--- src/rtl/mlp_p_neuron.sv ---
// Fully-connected MLP evaluator: M-1 layers of N neurons, P MAC lanes, one input term per cycle.
// Layer activations ping-pong between two buffer banks; each neuron is rounded, saturated, then activated.
module mlp_p_neuron #(
    parameter int M   = 3,
    parameter int N   = 3,
    parameter int P   = 1,
    parameter int QM  = 3,
    parameter int QN  = 5,
    parameter int WM  = 3,
    parameter int WN  = 5,
    parameter int ACT = 1
) (
    input  logic                                  clk,
    input  logic                                  nrst,
    input  logic                                  in_valid,
    output logic                                  in_ready,
    input  logic [N-1:0][QM+QN-1:0]               x,
    input  logic [M-2:0][N-1:0][N-1:0][WM+WN-1:0] w,
    input  logic [M-2:0][N-1:0][QM+QN-1:0]        b,
    output logic                                  out_valid,
    input  logic                                  out_ready,
    output logic [N-1:0][QM+QN-1:0]               outputs,
    output logic                                  busy,
    output logic                                  sat
);
    localparam int D  = QM + QN;
    localparam int W  = WM + WN;
    localparam int AW = D + W + $clog2(N + 1);
    localparam int NG = N / P;
    localparam int KW = (N > 1) ? $clog2(N) : 1;
    localparam int GW = (NG > 1) ? $clog2(NG) : 1;
    localparam int LW = (M > 2) ? $clog2(M - 1) : 1;

    localparam logic signed [AW-1:0] HALF = AW'(1) <<< (WN - 1);
    localparam logic signed [AW-1:0] MAXV = AW'((1 <<< (D - 1)) - 1);
    localparam logic signed [AW-1:0] MINV = -(AW'(1) <<< (D - 1));

    typedef enum logic [1:0] {IDLE, MAC, WRITE, DONE} state_t;

    function automatic logic signed [AW-1:0] round_shift(input logic signed [AW-1:0] a);
        return (a + HALF) >>> WN;
    endfunction

    function automatic logic overflows(input logic signed [AW-1:0] v);
        return (v > MAXV) || (v < MINV);
    endfunction

    function automatic logic signed [D-1:0] saturate(input logic signed [AW-1:0] v);
        if (v > MAXV) return {1'b0, {(D-1){1'b1}}};
        if (v < MINV) return {1'b1, {(D-1){1'b0}}};
        return v[D-1:0];
    endfunction

    function automatic logic signed [D-1:0] activate(input logic signed [D-1:0] v);
        if (ACT == 1 && v[D-1]) return '0;
        return v;
    endfunction

    state_t                               state_q;
    logic [KW-1:0]                        k_q;
    logic [GW-1:0]                        g_q;
    logic [LW-1:0]                        l_q;
    logic                                 rd_q;
    logic                                 fin_q;
    logic                                 in_ready_q;
    logic                                 out_valid_q;
    logic                                 busy_q;
    logic                                 sat_q;
    logic [N-1:0][D-1:0]                  outputs_q;
    logic signed [AW-1:0]                 acc_q [P];
    logic signed [D-1:0]                  buf_q [2][N];
    logic [M-2:0][N-1:0][N-1:0][W-1:0]    w_q;
    logic [M-2:0][N-1:0][D-1:0]           b_q;

    logic                                 accept;
    logic signed [D-1:0]                  xk;
    logic [KW-1:0]                        jidx [P];
    logic signed [D+W-1:0]                prod [P];
    logic signed [AW-1:0]                 bias [P];
    logic signed [AW-1:0]                 rnd  [P];
    logic signed [D-1:0]                  res  [P];
    logic [P-1:0]                         ovf;

    assign accept    = (state_q == IDLE) && in_ready_q && in_valid;
    assign in_ready  = in_ready_q;
    assign out_valid = out_valid_q;
    assign busy      = busy_q;
    assign sat       = sat_q;
    assign outputs   = outputs_q;

    // Lane p of group g owns neuron g*P+p; all lanes share the current input term k.
    always_comb begin
        xk  = buf_q[rd_q][k_q];
        ovf = '0;
        for (int p = 0; p < P; p++) begin
            jidx[p] = KW'(int'(g_q) * P + p);
            prod[p] = (D+W)'(xk) * (D+W)'($signed(w_q[l_q][jidx[p]][k_q]));
            bias[p] = AW'($signed(b_q[l_q][jidx[p]])) <<< WN;
            rnd[p]  = round_shift(acc_q[p]);
            res[p]  = activate(saturate(rnd[p]));
            ovf[p]  = overflows(rnd[p]);
        end
    end

    // Weights and biases are only sampled on accept, so they need no reset.
    always_ff @(posedge clk) begin
        if (accept) begin
            w_q <= w;
            b_q <= b;
        end
    end

    always_ff @(posedge clk or negedge nrst) begin
        if (!nrst) begin
            state_q     <= IDLE;
            k_q         <= '0;
            g_q         <= '0;
            l_q         <= '0;
            rd_q        <= 1'b0;
            fin_q       <= 1'b0;
            in_ready_q  <= 1'b0;
            out_valid_q <= 1'b0;
            busy_q      <= 1'b0;
            sat_q       <= 1'b0;
            outputs_q   <= '0;
            acc_q       <= '{default: '0};
            buf_q       <= '{default: '0};
        end else begin
            case (state_q)
                IDLE: begin
                    in_ready_q <= 1'b1;
                    if (accept) begin
                        state_q    <= MAC;
                        in_ready_q <= 1'b0;
                        busy_q     <= 1'b1;
                        sat_q      <= 1'b0;
                        k_q        <= '0;
                        g_q        <= '0;
                        l_q        <= '0;
                        rd_q       <= 1'b0;
                        fin_q      <= 1'b0;
                        for (int n = 0; n < N; n++) buf_q[0][n] <= x[n];
                    end
                end
                MAC: begin
                    // The bias is folded in on the first term instead of a separate preload cycle.
                    for (int p = 0; p < P; p++)
                        acc_q[p] <= ((k_q == '0) ? bias[p] : acc_q[p]) + AW'(prod[p]);
                    if (k_q == KW'(N - 1)) begin
                        k_q     <= '0;
                        state_q <= WRITE;
                    end else begin
                        k_q <= k_q + 1'b1;
                    end
                end
                WRITE: begin
                    if (fin_q) begin
                        // Extra commit cycle: the final bank is copied to the held output register.
                        for (int n = 0; n < N; n++) outputs_q[n] <= buf_q[~rd_q][n];
                        out_valid_q <= 1'b1;
                        fin_q       <= 1'b0;
                        state_q     <= DONE;
                    end else begin
                        for (int p = 0; p < P; p++) buf_q[~rd_q][jidx[p]] <= res[p];
                        if (|ovf) sat_q <= 1'b1;
                        if (g_q == GW'(NG - 1)) begin
                            g_q <= '0;
                            if (l_q == LW'(M - 2)) begin
                                fin_q <= 1'b1;
                            end else begin
                                l_q     <= l_q + 1'b1;
                                rd_q    <= ~rd_q;
                                state_q <= MAC;
                            end
                        end else begin
                            g_q     <= g_q + 1'b1;
                            state_q <= MAC;
                        end
                    end
                end
                DONE: begin
                    if (out_ready) begin
                        state_q     <= IDLE;
                        out_valid_q <= 1'b0;
                        busy_q      <= 1'b0;
                        in_ready_q  <= 1'b1;
                    end
                end
                default: state_q <= IDLE;
            endcase
        end
    end
endmodule

--- config.mk ---
export PLATFORM = asap7
export DESIGN_NAME = mlp_p_neuron
export DESIGN_NICKNAME = d
export VERILOG_FILES = /design/src/rtl/mlp_p_neuron.sv
export SDC_FILE = /design/constraint.sdc
export NUM_CORES = 1
export LEC_CHECK = 0
export BUFFER_PORTS_ARGS = -buffer_cell BUFx2_ASAP7_75t_R
export CORE_MARGIN = 1.5
export CORE_UTILIZATION = 35
export CORNER = TC
export CTS_CLUSTER_SIZE = 28
export DETAILED_ROUTE_END_ITERATION = 12
export PLACE_DENSITY = 0.6
export SYNTH_ARGS = -nofsm -noshare
export SYNTH_HDL_FRONTEND = slang
export SYNTH_SLANG_ARGS = --single-unit
--- constraint.sdc ---
# times in ps, capacitances in fF
create_clock -name clk -period 1460 [get_ports clk]
set_input_delay 146 -clock clk [delete_from_list [all_inputs] [get_ports clk]]
set_output_delay 146 -clock clk [all_outputs]
set_load 0.5 [all_outputs]
--- asap7_excerpts/config.mk ---
# Some lines of asap7/config.mk
# A value set with ?= is a default, which the design's own settings replace.
export DONT_USE_CELLS          = *x1p*_ASAP7* *xp*_ASAP7*
export DONT_USE_CELLS          += SDF* ICG*
export IO_PLACER_H             ?= M4
export IO_PLACER_V             ?= M5
export MIN_ROUTING_LAYER       ?= M2
export MIN_CLK_ROUTING_LAYER   ?= M4
export MAX_ROUTING_LAYER       ?= M7
--- asap7_excerpts/tech.lef ---
# Some lines of asap7/lef/asap7_tech_1x_201209.lef
LAYER M2
  TYPE ROUTING ;
  DIRECTION HORIZONTAL ;
  WIDTH 0.018 ;
  PITCH 0.045 0.036 ;
END M2
LAYER M3
  TYPE ROUTING ;
  DIRECTION VERTICAL ;
  PITCH 0.036 ;
  WIDTH 0.018 ;
END M3
LAYER M4
  TYPE ROUTING ;
  DIRECTION HORIZONTAL ;
  PITCH 0.048 ;
  WIDTH 0.024 ;
END M4
LAYER M5
  TYPE ROUTING ;
  DIRECTION VERTICAL ;
  PITCH 0.048 ;
  WIDTH 0.024 ;
END M5
LAYER M6
  TYPE ROUTING ;
  DIRECTION HORIZONTAL ;
  PITCH 0.064 ;
  WIDTH 0.032 ;
END M6
LAYER M7
  TYPE ROUTING ;
  DIRECTION VERTICAL ;
  PITCH 0.064 ;
  WIDTH 0.032 ;
  TYPE ROUTING ;
  DIRECTION VERTICAL ;
END M7
# Some lines of asap7/lef/asap7sc7p5t_28_R_1x_220121a.lef
SITE asap7sc7p5t
  CLASS CORE ;
  SIZE 0.054 BY 0.270 ;
END asap7sc7p5t
--- asap7_excerpts/setRC.tcl ---
# Some lines of asap7/setRC.tcl
# Resistance in kohm and capacitance in fF, per um of wire. Final timing uses extracted values instead.
set_layer_rc -layer M2 -resistance 4.62311E-02 -capacitance 1.84542E-01
set_layer_rc -layer M3 -resistance 3.63251E-02 -capacitance 1.53955E-01
set_layer_rc -layer M4 -resistance 2.03083E-02 -capacitance 1.89434E-01
set_layer_rc -layer M5 -resistance 1.93005E-02 -capacitance 1.71593E-01
set_layer_rc -layer M6 -resistance 1.18619E-02 -capacitance 1.76146E-01
set_layer_rc -layer M7 -resistance 1.25311E-02 -capacitance 1.47030E-01
set_wire_rc -signal -resistance 3.23151E-02 -capacitance 1.73323E-01
set_wire_rc -clock -resistance 5.13971E-02 -capacitance 1.44549E-01
--- asap7_excerpts/cells.lib ---
/* An excerpt, not the whole library; the values are those that the flow read. It holds, for a
   selection of cell families, the type with the most instances after synthesis (run 1). It also
   covers part of the worst setup path after synthesis (run 1). Delay tables are given for some arcs
   of that path, cut to the rows and columns near its slews and loads. Where several tables fit an
   arc's edges, the slowest sets its delay; tables that set no delay on this path are left out.
   Further tables are examples, with their first few index points only. All files have the units and
   conditions of the first. Everything else is left out. */
/* asap7/lib/NLDM/asap7sc7p5t_AO_RVT_TT_nldm_211120.lib.gz */
library (asap7sc7p5t_AO_RVT_TT_nldm_211120) {
  delay_model : table_lookup;
  capacitive_load_unit (1,ff);
  leakage_power_unit : "1pW";
  time_unit : "1ps";
  voltage_unit : "1V";
  nom_temperature : 25;
  nom_voltage : 0.7;
  operating_conditions (PVT_0P7V_25C) {
    process : 1;
    temperature : 25;
    voltage : 0.7;
  }
  lu_table_template (delay_template_7x7_x1) {
    variable_1 : input_net_transition;
    variable_2 : total_output_net_capacitance;
  }
  cell (AO21x1_ASAP7_75t_R) {
    area : 0.08748;
    leakage_power () {
      value : 121.333;
    }
    pin (Y) {
      direction : output;
      function : "(A1 * A2) + (B)";
    }
    pin (A1) {
      direction : input;
      capacitance : 0.556025;
    }
    pin (A2) {
      direction : input;
      capacitance : 0.57002;
    }
    pin (B) {
      direction : input;
      capacitance : 0.570737;
    }
  }
  cell (AOI211x1_ASAP7_75t_R) {
    area : 0.17496;
    pin (Y) {
      direction : output;
      function : "(!A1 * !B * !C) + (!A2 * !B * !C)";
      timing () {
        related_pin : "C";
        timing_sense : negative_unate;
        timing_type : combinational;
        when : "(!A1 * A2 * !B)";
        cell_rise (delay_template_7x7_x1) {
          index_1 ("5, 10");
          index_2 ("0.72, 1.44, 2.88");
          values ( \
            "12.1539, 16.4397, 24.8735", \
            "13.4373, 17.7843, 26.2581" \
          );
        }
      }
    }
    pin (A1) {
      direction : input;
      capacitance : 0.821352;
    }
    pin (A2) {
      direction : input;
      capacitance : 0.905058;
    }
    pin (B) {
      direction : input;
      capacitance : 0.880672;
    }
    pin (C) {
      direction : input;
      capacitance : 0.96419;
    }
  }
}
/* asap7/lib/NLDM/asap7sc7p5t_INVBUF_RVT_TT_nldm_220122.lib.gz */
library (asap7sc7p5t_INVBUF_RVT_TT_nldm_211120) {
  lu_table_template (delay_template_7x7_x1) {
    variable_1 : input_net_transition;
    variable_2 : total_output_net_capacitance;
  }
  cell (BUFx3_ASAP7_75t_R) {
    area : 0.08748;
    pin (Y) {
      direction : output;
      function : "A";
      timing () {
        related_pin : "A";
        timing_sense : positive_unate;
        timing_type : combinational;
        cell_fall (delay_template_7x7_x1) {
          index_1 ("20, 40, 80");
          index_2 ("5.76, 11.52");
          values ( \
            "27.9728, 34.4761", \
            "34.4179, 41.1153", \
            "43.3931, 50.3196" \
          );
        }
      }
    }
    pin (A) {
      direction : input;
      capacitance : 0.62959;
    }
  }
  cell (INVx1_ASAP7_75t_R) {
    area : 0.04374;
    leakage_power () {
      value : 51.1588;
    }
    pin (Y) {
      direction : output;
      function : "!A";
    }
    pin (A) {
      direction : input;
      capacitance : 0.619928;
    }
  }
}
/* asap7/lib/NLDM/asap7sc7p5t_OA_RVT_TT_nldm_211120.lib.gz */
library (asap7sc7p5t_OA_RVT_TT_nldm_211120) {
  lu_table_template (delay_template_7x7_x1) {
    variable_1 : input_net_transition;
    variable_2 : total_output_net_capacitance;
  }
  cell (OA211x2_ASAP7_75t_R) {
    area : 0.11664;
    pin (Y) {
      direction : output;
      function : "(A1 * B * C) + (A2 * B * C)";
      timing () {
        related_pin : "A1";
        timing_sense : positive_unate;
        timing_type : combinational;
        cell_fall (delay_template_7x7_x1) {
          index_1 ("10, 20");
          index_2 ("1.44, 2.88");
          values ( \
            "32.9037, 36.8356", \
            "35.2463, 39.199" \
          );
        }
      }
    }
    pin (A1) {
      direction : input;
      capacitance : 0.488092;
    }
    pin (A2) {
      direction : input;
      capacitance : 0.516908;
    }
    pin (B) {
      direction : input;
      capacitance : 0.393812;
    }
    pin (C) {
      direction : input;
      capacitance : 0.404454;
    }
  }
}
/* asap7/lib/NLDM/asap7sc7p5t_SEQ_RVT_TT_nldm_220123.lib */
library (asap7sc7p5t_SEQ_RVT_TT_nldm_220123) {
  lu_table_template (delay_template_7x7) {
    variable_1 : input_net_transition;
    variable_2 : total_output_net_capacitance;
  }
  power_lut_template (passive_power_template_7x1) {
    variable_1 : input_transition_time;
  }
  cell (DFFASRHQNx1_ASAP7_75t_R) {
    area : 0.37908;
    pin (QN) {
      direction : output;
      function : "IQN";
      timing () {
        related_pin : "CLK";
        timing_sense : non_unate;
        timing_type : rising_edge;
        cell_fall (delay_template_7x7) {
          index_1 ("5, 10, 20");
          index_2 ("1.44, 2.88, 5.76");
          values ( \
            "58.133, 67.2161, 80.6453", \
            "59.8579, 68.9454, 82.3745", \
            "63.2169, 72.3062, 85.7377" \
          );
        }
      }
    }
    pin (CLK) {
      direction : input;
      capacitance : 0.462899;
    }
    pin (D) {
      direction : input;
      capacitance : 0.561679;
    }
    pin (RESETN) {
      direction : input;
      capacitance : 0.73979;
    }
    pin (SETN) {
      direction : input;
      capacitance : 1.07945;
    }
    ff (IQN,IQNN) {
      clear : "!SETN";
      clocked_on : "CLK";
      next_state : "!D";
      preset : "!RESETN";
    }
  }
  cell (DFFHQNx1_ASAP7_75t_R) {
    area : 0.2916;
    leakage_power () {
      value : 229.737;
    }
    pin (QN) {
      direction : output;
      function : "IQN";
    }
    pin (CLK) {
      direction : input;
      capacitance : 0.474736;
      internal_power () {
        when : "(!D * !QN)";
        fall_power (passive_power_template_7x1) {
          index_1 ("5, 10");
          values ( \
            "0.573837, 0.570405" \
          );
        }
      }
    }
    pin (D) {
      direction : input;
      capacitance : 0.558822;
    }
    ff (IQN,IQNN) {
      clocked_on : "CLK";
      next_state : "!D";
    }
  }
}
/* asap7/lib/NLDM/asap7sc7p5t_SIMPLE_RVT_TT_nldm_211120.lib.gz */
library (asap7sc7p5t_SIMPLE_RVT_TT_nldm_211120) {
  lu_table_template (delay_template_7x7_x1) {
    variable_1 : input_net_transition;
    variable_2 : total_output_net_capacitance;
  }
  cell (AND3x1_ASAP7_75t_R) {
    area : 0.08748;
    pin (Y) {
      direction : output;
      function : "(A * B * C)";
      timing () {
        related_pin : "A";
        timing_sense : positive_unate;
        timing_type : combinational;
        cell_fall (delay_template_7x7_x1) {
          index_1 ("10, 20, 40");
          index_2 ("0.72, 1.44, 2.88");
          values ( \
            "15.6351, 18.288, 23.1611", \
            "18.9512, 21.6271, 26.5199", \
            "23.537, 26.3348, 31.3535" \
          );
        }
      }
    }
    pin (A) {
      direction : input;
      capacitance : 0.589755;
    }
    pin (B) {
      direction : input;
      capacitance : 0.553015;
    }
    pin (C) {
      direction : input;
      capacitance : 0.55229;
    }
  }
  cell (NAND2x1_ASAP7_75t_R) {
    area : 0.08748;
    leakage_power () {
      value : 91.2355;
    }
    pin (Y) {
      direction : output;
      function : "(!A) + (!B)";
      timing () {
        related_pin : "A";
        timing_sense : negative_unate;
        timing_type : combinational;
        cell_rise (delay_template_7x7_x1) {
          index_1 ("20, 40");
          index_2 ("1.44, 2.88, 5.76");
          values ( \
            "18.7545, 24.5881, 36.0576", \
            "25.3203, 32.1452, 43.7216" \
          );
        }
      }
    }
    pin (A) {
      direction : input;
      capacitance : 0.990183;
    }
    pin (B) {
      direction : input;
      capacitance : 0.990331;
    }
  }
}
; Use of the excerpt's cells after synthesis (run 1)
[synth_cells_by_type]
columns = cell_type, count, area_um2
row1 = AO21x1, 329, 28.781
row2 = INVx1, 240, 10.498
row3 = DFFHQNx1, 192, 55.987
row4 = NAND2x1, 180, 15.746
row5 = DFFASRHQNx1, 100, 37.908
row6 = OA211x2, 92, 10.731
row7 = AND3x1, 51, 4.461
row8 = BUFx3, 11, 0.962
row9 = AOI211x1, 1, 0.175
row10 = types not in the excerpt (34), 809, 89.244
row11 = all cells, 2005, 254.494

; Slew, load and delay along the worst setup path after synthesis (run 1)
; OpenSTA, ideal clock, no wires.
[synth_launch]
kind = register -> register
launch_clock_arrival_ps = 0.0
[synth_path_arcs]
columns = cell_type, arc, edges, in_slew_ps, load_fF, arc_delay_ps, t_out_ps
row1 = DFFASRHQNx1, CLK to QN, rise to fall, 0.0, 4.10, 71.2, 71.2
row2 = BUFx3, A to Y, fall to fall, 45.9, 7.91, 38.3, 109.4
row3 = BUFx3, A to Y, fall to fall, 23.0, 6.09, 29.3, 138.7
row4 = OA211x2, A1 to Y, fall to fall, 18.4, 0.57, 32.5, 171.2
row5 = AO21x1, B to Y, fall to fall, 12.6, 0.52, 21.9, 193.1
row6 = OA211x2, A2 to Y, fall to fall, 8.6, 0.57, 30.1, 223.2
row7 = AO21x1, B to Y, fall to fall, 12.6, 0.44, 21.6, 244.8
row8 = AO32x1, B1 to Y, fall to fall, 8.3, 2.05, 34.9, 279.7
row9 = BUFx2, A to Y, fall to fall, 20.5, 7.52, 35.2, 314.9
row10 = NAND2x1, A to Y, fall to rise, 29.5, 2.00, 24.3, 339.2
row11 = FAx1, B to SN, rise to fall, 28.1, 2.00, 68.0, 407.1
row12 = FAx1, B to CON, fall to rise, 49.9, 0.62, 32.8, 440.0
row13 = (+7 left out), -, -, -, -, -, -
row14 = FAx1, B to SN, fall to rise, 48.2, 2.59, 80.0, 705.8
row15 = FAx1, B to CON, rise to fall, 83.8, 2.62, 50.5, 756.3
row16 = OR4x1, B to Y, fall to fall, 58.4, 0.40, 43.6, 799.9
row17 = OA211x2, C to Y, fall to fall, 13.1, 1.80, 40.7, 840.7
row18 = AO221x1, A1 to Y, fall to fall, 16.8, 0.59, 30.8, 871.5
row19 = AND3x1, A to Y, fall to fall, 11.9, 2.54, 22.6, 894.1
row20 = AO21x1, B to Y, fall to fall, 20.0, 1.54, 28.0, 922.1
row21 = AND3x1, A to Y, fall to fall, 15.2, 0.96, 18.3, 940.4
row22 = AOI211x1, C to Y, fall to rise, 10.0, 0.50, 12.1, 952.5
row23 = OR2x2, A to Y, rise to rise, 24.3, 0.97, 24.0, 976.5
row24 = XNOR2x2, A to Y, rise to fall, 9.4, 0.58, 33.1, 1009.6
row25 = OA21x2, A2 to Y, fall to fall, 9.1, 0.56, 22.8, 1032.3
[synth_path_end]
t_arrival_ps = 1032.3
t_required_ps = 1451.6
setup_slack_ps = 419.2

==> results of run 1 <==
worst max-delay path, stage by stage (launching register included):
cell,delay (ps)
DFFASRHQNx1,126
INVx2,45
AND2x2,68
AO221x1,45
OA211x2,36
AO21x1,23
AO32x1,63
NAND2x1,40
FAx1,76
FAx1,59
INVx1,23
FAx1,42
INVx1,21
FAx1,96
FAx1,93
FAx1,64
OR4x1,28
OA211x2,31
AO221x1,31
AND3x1,34
AO21x1,25
AND3x1,28
AOI211x1,10
OR2x2,32
XNOR2x2,29
OA21x2,20
kinds of logic (layout without fill, tap and decap cells):
kind of cell	Yosys count	after routing	synth area share, %
compound gates	587	587	23.3
xor+xnor	75	75	4.75
fa+ha+maj	75	75	5.61
buf+inv	369	537	8.36
flops	292	292	36.9
other cells	1	100	0.0172
simple gates	606	606	21.1
how the worst max path moves through the flow:
stage / from / end / slack (ps)
final: g_q[1] / acc_q[16] / 229
after global routing: g_q[1] / acc_q[16] / 185
after CTS: g_q[1] / acc_q[16] / 240
after detailed placement: g_q[1] / acc_q[16] / 242
after global placement: g_q[1] / acc_q[16] / 264
after floorplan: g_q[0] / acc_q[16] / 419
flip-flops by register name, summed over array words and instances, names as in the netlist, 2 cells and up:
register,cells
k_q,2
buf_q,45
outputs,24
b_q,48
g_q,2
w_q,144
acc_q,18
state_q,2
layout make-up:
| class | count | area share (%) |
|---|---|---|
| multi-input cells | 1343 | 49.0 |
| flip-flops and latches | 292 | 33.1 |
| repair buffers | 261 | 6.86 |
| inverters | 242 | 3.74 |
| clock buffers | 26 | 2.75 |
| well taps | 248 | 2.55 |
| tie cells | 100 | 1.54 |
| clock inverters | 8 | 0.488 |
through the flow:
stage               hold slack (ps)  setup slack (ps)
floorplan                      54.8               419
global placement               56.6               264
detailed placement             57.0               242
CTS                            56.5               240
global route                   57.0               185
finish                         56.0               229
per-layer routing:
metal	vias up	GRT usage, %	wire length [µm]
M1	6876	-	-
M2	10200	19.3	2460
M3	1127	17.3	3150
M4	209	2.41	627
M5	2	2.16	283
M6	2	0	0
M7	-	0.0434	4
layout by cell type, fill, tap and decap left out, types with 6 or more instances in the layout:
cell type | netlist | layout
OR4x1 | 18 | 18
AO32x1 | 12 | 12
OA21x2 | 83 | 83
BUFx3 | 11 | 11
AO21x1 | 329 | 329
BUFx16f | 0 | 16
DFFASRHQNx1 | 100 | 100
DFFHQNx1 | 192 | 192
OR3x1 | 26 | 26
TIEHIx1 | 1 | 100
AOI21x1 | 12 | 12
INVx1 | 240 | 240
AOI22x1 | 8 | 8
MAJx2 | 14 | 14
OAI21x1 | 13 | 13
OA211x2 | 92 | 92
FAx1 | 61 | 61
XNOR2x2 | 46 | 46
AND4x1 | 6 | 6
XOR2x2 | 25 | 25
OR2x2 | 24 | 24
AND2x2 | 161 | 161
BUFx2 | 105 | 247
AND3x1 | 51 | 51
NAND2x1 | 180 | 180
AO221x1 | 31 | 31
NOR2x1 | 132 | 132
==> results by group, run 1 <==
Run status
  – Result of the run: finished clean

Floorplan
  – Die Width: 30.0 µm
  – Die footprint: 898 µm²
  – Cell Rows: 99
  – Count of pins on the block boundary: 248
  – Initial core utilization: 35.3%
  – Core region area: 720 µm²
  – Die height: 30.0 µm

Setup path
  – Depth of the worst register-to-register path: 25
  – Endpoint required time on the critical path: 1529 ps
  – Type of element capturing the critical path: register
  – Critical path startpoint category: register
  – Setup CP Type: register to register
  – FF-to-FF End: acc_q[16]
  – Setup slack of the most critical reg-to-reg path: 229 ps
  – Worst endpoint data arrival time: 1299 ps
  – Reg2Reg Launch Point: g_q[1]
  – Worst-path maximum fanout: 33

Routing
  – Count of vias placed by the detailed router: 18400
  – Detailed-route wire length per cell: 2.59 µm
  – Detailed-route wire length: 6530 µm
  – Count of routing violations after the opening detailed-route iteration: 402
  – Number of optimization iterations in the first detailed-route pass: 4
  – DRC violation count after routing: 0
  – Detailed-route vias per instance: 7.31
  – Antenna Violating Nets Remaining: 0

Clocking
  – Count of clock tree sinks: 292
  – Clock root buffer master: BUFx8
  – Setup Fix Bufs, Post-CTS: 0
  – CTS buffer count: 19
  – TritonCTS clock tree: done
  – Post-cts sizing count: 0
  – Number of buffers on the longest clock path: 3
  – CTS H-tree lvls: 1
  – Clock insertion delay at the later pin of the skew report: 96 ps
  – Number of buffers added to fix hold violations after cts: 0
  – Clock transition at the register clock pins on the worst setup and hold paths after CTS: 17 ps

Min path
  – HP Class: register to register
  – Hold EP: outputs[7]
  – Cells on Worst Hold Path: 1
  – Launch point of the worst hold path: outputs[7]

Synth
  – Cells after Synth: 2005
  – Synthesized cell area: 254 µm²
  – Post-synth top flop: DFFHQNx1
  – Sequential share of the synthesized area: 36.9%
  – Area fraction of the dominant cell type after synthesis: 22.0%
  – Library cells used by synthesis: 43
  – Proportion of synthesized flip-flops having asynchronous set or reset: 34.2%
  – Cells taking the most area after synthesis: DFFHQNx1 (22%), DFFASRHQNx1 (15%), AO21x1 (11%)
  – Cell type contributing the most total cell area after synthesis: DFFHQNx1
  – Most common library cells after synthesis: AO21x1 (329), INVx1 (240), DFFHQNx1 (192)
  – Library cell with the highest instance count after synthesis: AO21x1
  – Flip-flop and latch count after synthesis: 292
  – Average size of a mapped cell: 0.127 µm²
  – YS warnings: 1

Final layout
  – Fill cell instance count of the final layout: 3674
  – Register Area: 93.9 µm²
  – Share of the core filled with cells: 39.4%
  – Area occupied by multi-input gates: 139 µm²
  – Number of antenna cells inserted: 0
  – Post-route cell area: 284 µm²
  – Fraction of final layout cells sized beyond drive strength 1: 32.8%
  – Synth-to-Final Area Change: 11.6%
  – Final net count: 2540
  – Filler-free cell count of the finished design: 2520

STA
  – Tightest Pin Transition: 266 ps
  – Clock skew after layout: 12.6 ps
  – Min Tclk post-route: 1231 ps
  – Worst relative slew slack: 17.0%
  – RSZ-0062 raised after global routing: false
  – Setup total negative slack: 0 ps
  – Final-report max-slew violation count: 0
  – Final hold violation count: 0
  – Final setup fails: 0
  – Maximum clock frequency: 812 MHz
  – Share of the clock period used by the worst path: 84.3%

GRT
  – First-pass GRT wire length: 9700 µm
  – Overall overflow remaining after global route: 0
  – All-Layer GR Usage: 8.46%
  – Number of global-route vias before repair: 16800
  – Maximum number of pins on one net before global-route repair: 117

Placement
  – Final weighted congestion in routability-driven placement: 0.593
  – Cell area after placement: 275 µm²
  – HPWL reported at the end of detailed placement: 5070 µm
  – Port bufs: 247
  – Number of placed cells counting well taps: 2486

Flow run
  – # Max-Cap Violations: 0
Power of run 1 is left out: the tool's default activity adds up to more than one toggle a clock period on the data nets, which glitch-free logic cannot reach.
==> run 2: changes to the inputs <==
- ABC_AREA: default -> 1
- PLACE_DENSITY: 0.6 -> 0.61
- clock period: 1460 -> 997 ps (I/O delays scaled with it)
==> run 2 against run 1 <==
  * Hold slack got worse by 33 ps
  * Sequential cell count did not move
  * Setup slack got worse by 200 ps
  * Final area rose by 6.6%
  * Critical endpoint is now acc_q[17]
  * Largest cell class unchanged
  * Highest routed layer is now M5
==> results by group, run 2 <==
Clocking
  – Clock insertion delay at the later pin of the skew report: 94 ps
  – CTS buffer count: 18
  – CTS H-tree lvls: 1
  – Clock root buffer master: BUFx8
  – Count of clock tree sinks: 292
  – TritonCTS clock tree: done
  – Clock transition at the register clock pins on the worst setup and hold paths after CTS: 17 ps
  – Number of buffers on the longest clock path: 3

Setup path
  – FF-to-FF End: acc_q[17]
  – Critical path startpoint category: register
  – Endpoint required time on the critical path: 1065 ps
  – Cell repeated most along the worst path: FAx1
  – Setup slack of the most critical reg-to-reg path: 31 ps
  – Worst-path maximum fanout: 40
  – Worst endpoint data arrival time: 1034 ps
  – Type of element capturing the critical path: register
  – Setup CP Type: register to register
  – Delay of the slowest cell on the worst path: 76 ps
  – Reg2Reg Launch Point: l_q
  – Depth of the worst register-to-register path: 27
  – Master of the slowest instance on the critical path: DFFASRHQNx1

Floorplan
  – Count of pins on the block boundary: 248
  – Die Width: 30.8 µm
  – Cell Rows: 102
  – Die height: 30.8 µm
  – Initial core utilization: 35.4%
  – Die footprint: 946 µm²
  – Core region area: 763 µm²

Routing
  – Count of vias placed by the detailed router: 18900
  – Sum of routed wire segments on M2: 2600 µm
  – Detailed-route vias per instance: 7.02
  – Detailed-route wire length per cell: 2.49 µm
  – DRC violation count after routing: 0
  – Total length of routed M4 wires: 624 µm
  – Highest layer used for signal routing: M5
  – M3 wirelength from detailed routing: 3300 µm
  – Count of routing violations after the opening detailed-route iteration: 346
  – Detailed-route wire length: 6730 µm
  – Antenna Violating Nets Remaining: 0
  – Number of optimization iterations in the first detailed-route pass: 4

GRT
  – Maximum number of pins on one net before global-route repair: 173
  – Overall overflow remaining after global route: 0
  – Number of global-route vias before repair: 17400
  – All-Layer GR Usage: 8.41%
  – First-pass GRT wire length: 10000 µm

Final layout
  – Most frequent standard cell in the layout excluding fill and tap cells: AO21x1
  – Final net count: 2714
  – Largest registers in the final layout: w_q x144, b_q x48, buf_q x45
  – Commonest cells after routing, fill and taps aside: AO21x1 (340), NOR2x1 (278), BUFx2 (246)
  – Register Area: 93.9 µm²
  – Share of the core filled with cells: 39.7%
  – Number of antenna cells inserted: 0
  – Filler-free cell count of the finished design: 2701
  – Largest register FFs: 144
  – Synth-to-Final Area Change: 12.2%
  – Fraction of final layout cells sized beyond drive strength 1: 25.2%
  – Fill cell instance count of the final layout: 3816
  – Top reg by flops: w_q
  – Area occupied by multi-input gates: 153 µm²

Synth
  – YS warnings: 1
  – Cells after Synth: 2131
  – Flip-flop and latch count after synthesis: 292
  – Proportion of synthesized flip-flops having asynchronous set or reset: 34.2%
  – Cell type contributing the most total cell area after synthesis: DFFHQNx1
  – Area fraction of the dominant cell type after synthesis: 20.8%
  – Cells taking the most area after synthesis: DFFHQNx1 (21%), DFFASRHQNx1 (14%), AO21x1 (11%)
  – Post-synth top flop: DFFHQNx1
  – Most common library cells after synthesis: AO21x1 (340), NOR2x1 (279), INVx1 (247)
  – Sequential share of the synthesized area: 34.8%
  – Library cell with the highest instance count after synthesis: AO21x1
  – Library cells used by synthesis: 49
  – Synthesized cell area: 270 µm²
  – Average size of a mapped cell: 0.127 µm²

STA
  – Final-report max-slew violation count: 0
  – Worst relative slew slack: 0.0537%
  – Share of the clock period used by the worst path: 96.9%
  – Final setup fails: 0
  – Tightest Pin Transition: 320 ps
  – PnR worst setup slack: 30.7 ps
  – Maximum clock frequency: 1030 MHz
  – Min Tclk post-route: 966 ps
  – Final hold violation count: 0
  – Final Hold Slack: 23.1 ps
  – Clock skew after layout: 11.7 ps

Placement
  – Number of placed cells counting well taps: 2653
  – Final weighted congestion in routability-driven placement: 0.591
  – HPWL reported at the end of detailed placement: 5300 µm
  – Port bufs: 247
  – Pre-CTS setup slack: -9.88 ps

Flow run
  – # Max-Cap Violations: 0

Min path
  – HP Class: primary input to async pin

Run status
  – Result of the run: finished clean
## run 2: changes by cell type after synthesis, sizes merged, moves of 20 or more
| cell | delta |
|---|---|
| AO221 | -30 |
| NAND3 | +46 |
| NOR2 | +156 |
| XNOR2 | -33 |
| AOI21 | +20 |
| NAND2 | +42 |
| OAI21 | +65 |
| OA211 | -59 |
| XOR2 | +26 |
| AND2 | -85 |
| OA21 | -27 |
## run 2: cell families after synthesis
kind of cell,after synthesis,synth area share (%)
and+or+nand+nor,761,27.0
other,1,0.0162
xor gates and xnor gates,68,4.08
AOI/OAI and AO/OA,570,20.9
DFF,292,34.8
buffers and inverters,376,8.51
adders and majority gates,63,4.71
## run 2: how the worst max path moves through the flow
stage	from	to	depth (start not counted)
final	l_q	acc_q[17]	27
after global routing	l_q	acc_q[17]	27
after CTS	k_q[0]	acc_q[17]	27
after detailed placement	l_q	acc_q[17]	28
after global placement	l_q	acc_q[17]	28
after floorplan	l_q	acc_q[17]	30
## run 2: final cells by class
| cell class | instances | share of cell area, % |
|---|---|---|
| multi-input cells | 1462 | 50.5 |
| flip-flops and latches | 292 | 31.0 |
| repair buffers | 303 | 8.13 |
| inverters | 256 | 3.88 |
| well taps | 256 | 2.47 |
| clock buffers | 25 | 2.17 |
| tie cells | 100 | 1.44 |
| clock inverters | 7 | 0.400 |
## run 2: what timing repair did
action	CTS	global route
pin swaps	3	10
hold buffers	0	0
resized for setup	0	9
setup endpoints to repair	1	2
setup buffers	3	11
## run 2: layer usage
layer | GRT usage, % | vias to the layer above
M1 | - | 7220
M2 | 19.4 | 10500
M3 | 17.5 | 1044
M4 | 2.35 | 178
M5 | 1.56 | 0
M6 | 0 | 0
M7 | 0 | -
## run 2: through the flow
step	TNS (ps)	area, µm²
after floorplan	0	274
after global placement	-1.94	293
after detailed placement	-9.88	293
after CTS	0	301
after global routing	-5.50	303
final	0	303
## run 2: worst max-delay path, delay by kind of cell (launching register included)
family,cells,cell delay [ps]
adder cells (fa/ha/maj),5,291
flip-flops,1,76
XOR/XNOR,2,54
buffers and inverters,5,149
AO/OA/AOI/OAI,9,197
AND/OR/NAND/NOR,6,139
Power of run 2 is left out for the same reason.
==> run 3: changes to the inputs <==
- BUFFER_PORTS_ARGS: -buffer_cell BUFx2_ASAP7_75t_R -> default
- DONT_BUFFER_PORTS: default -> 1
- PLACE_DENSITY: 0.61 -> 0.58
==> run 3 against run 2 <==
  * Core utilization is 2.4 points lower
  * Largest cell class unchanged
  * Global-route usage fell by 0.16 points
  * Highest routed layer unchanged
  * Critical path depth stayed put
  * First-iteration DRC count fell by 7.2%
  * Via count is 5.6% lower
==> results by group, run 3 (synthesized netlist as in run 2, its figures left out) <==
Routing
  – Detailed-route wire length: 6620 µm
  – Number of optimization iterations in the first detailed-route pass: 4
  – Antenna Violating Nets Remaining: 0
  – Count of vias placed by the detailed router: 17900
  – Count of routing violations after the opening detailed-route iteration: 321
  – Detailed-route vias per instance: 7.29
  – DRC violation count after routing: 0
  – Detailed-route wire length per cell: 2.70 µm

STA
  – Maximum clock frequency: 1040 MHz
  – Tightest Pin Transition: 320 ps
  – Final hold violation count: 0
  – Final setup fails: 0
  – Min Tclk post-route: 964 ps
  – Setup total negative slack: 0 ps
  – Final-report max-slew violation count: 0
  – RSZ-0062 raised after global routing: false
  – Share of the clock period used by the worst path: 96.7%
  – Worst relative slew slack: 0.0966%
  – Clock skew after layout: 11.5 ps

Setup path
  – Endpoint required time on the critical path: 1066 ps
  – Master of the slowest instance on the critical path: FAx1
  – Top cell family by delay on the critical path: adder cells
  – Worst-path maximum fanout: 97
  – Setup slack of the most critical reg-to-reg path: 33 ps
  – Number of buffers and inverters on the critical path: 4
  – Delay of the slowest cell on the worst path: 71 ps
  – Setup CP Type: register to register
  – Worst endpoint data arrival time: 1033 ps
  – Depth of the worst register-to-register path: 27
  – Critical path startpoint category: register
  – FF-to-FF End: acc_q[17]
  – Levels on crit path: 27
  – Type of element capturing the critical path: register
  – Reg2Reg Launch Point: l_q

GRT
  – All-Layer GR Usage: 8.25%
  – Number of global-route vias before repair: 16300
  – Maximum number of pins on one net before global-route repair: 154
  – Overall overflow remaining after global route: 0
  – First-pass GRT wire length: 9670 µm

Clocking
  – CTS H-tree lvls: 1
  – Count of clock tree sinks: 292
  – Number of buffers on the longest clock path: 3
  – Clock insertion delay at the later pin of the skew report: 94 ps
  – CTS buffer count: 18
  – Clock transition at the register clock pins on the worst setup and hold paths after CTS: 19 ps
  – TritonCTS clock tree: done
  – Clock root buffer master: BUFx8

Final layout
  – Area occupied by multi-input gates: 153 µm²
  – Share of the core filled with cells: 37.2%
  – Fill cell instance count of the final layout: 3822
  – Filler-free cell count of the finished design: 2453
  – Final net count: 2466
  – Most frequent standard cell in the layout excluding fill and tap cells: AO21x1
  – Top reg by flops: w_q
  – Commonest cells after routing, fill and taps aside: AO21x1 (340), NOR2x1 (279), INVx1 (242)
  – Largest registers in the final layout: w_q x144, b_q x48, buf_q x45
  – Synth-to-Final Area Change: 5.34%
  – Number of antenna cells inserted: 0
  – Largest register FFs: 144
  – Register Area: 93.9 µm²
  – Post-route cell area: 284 µm²
  – Fraction of final layout cells sized beyond drive strength 1: 16.8%

Floorplan
  – Die Width: 30.8 µm
  – Cell Rows: 102
  – Count of pins on the block boundary: 248
  – Initial core utilization: 35.4%
  – Core region area: 763 µm²
  – Die height: 30.8 µm
  – Die footprint: 946 µm²

Placement
  – Cell area after placement: 275 µm²
  – HPWL reported at the end of detailed placement: 5180 µm
  – Port bufs: 0
  – Final weighted congestion in routability-driven placement: 0.583
  – Number of placed cells counting well taps: 2411

Min path
  – Cells on Worst Hold Path: 1
  – HP Class: primary input to register
  – Hold EP: w_q[51]
  – Launch point of the worst hold path: w[51]

Run status
  – Result of the run: finished clean

Flow run
  – # Max-Cap Violations: 0
-- run 3: cell types whose count changed in the layout (fill, tap and decap cells not counted), sizes merged --
cell	change
BUF	-246
CKINVDC	-1
INV	-1
-- run 3: layer usage --
| metal | share of wire (%) | GRT usage (%) | vias to the layer above | wire, µm |
|---|---|---|---|---|
| M6 | 0 | 0 | 0 | 0 |
| M3 | 47 | 16.6 | 952 | 3130 |
| M7 | 0 | 0 | - | 0 |
| M5 | 4.1 | 1.95 | 0 | 273 |
| M1 | - | - | 6726 | - |
| M2 | 38 | 18.8 | 10000 | 2520 |
| M4 | 10 | 3.02 | 173 | 691 |
-- run 3: worst max-delay path by stage --
stage	start	end	slack (ps)
2_1_floorplan	l_q	acc_q[17]	21
5_1_grt	l_q	acc_q[17]	0.3
4_1_cts	k_q[0]	acc_q[17]	3
3_5_place_dp	l_q	acc_q[17]	-36
3_3_place_gp	l_q	acc_q[17]	-39
6_report	l_q	acc_q[17]	33
-- run 3: area by class of cell --
type / instances / share of cell area [%]
multi-input cells: 1462 / 53.8
clock buffers: 27 / 2.74
tie cells: 100 / 1.54
flip-flops and latches: 292 / 33.1
repair buffers: 55 / 1.85
inverters: 256 / 4.13
clock inverters: 5 / 0.231
well taps: 256 / 2.63
-- run 3: what timing repair did --
item	in CTS	in global routing
setup buffers	1	9
setup endpoints to repair	2	2
hold buffers	1	0
pin swaps	3	9
endpoints found under the hold margin	100	0
-- run 3: through the flow --
stage	hold slack [ps]	setup WS [ps]
2_1_floorplan	56.0	21.4
3_3_place_gp	59.1	-39.0
3_5_place_dp	59.3	-36.4
4_1_cts	4.15	3.13
5_1_grt	4.00	0.299
6_report	8.93	32.6
Power of run 3 is left out for the same reason.
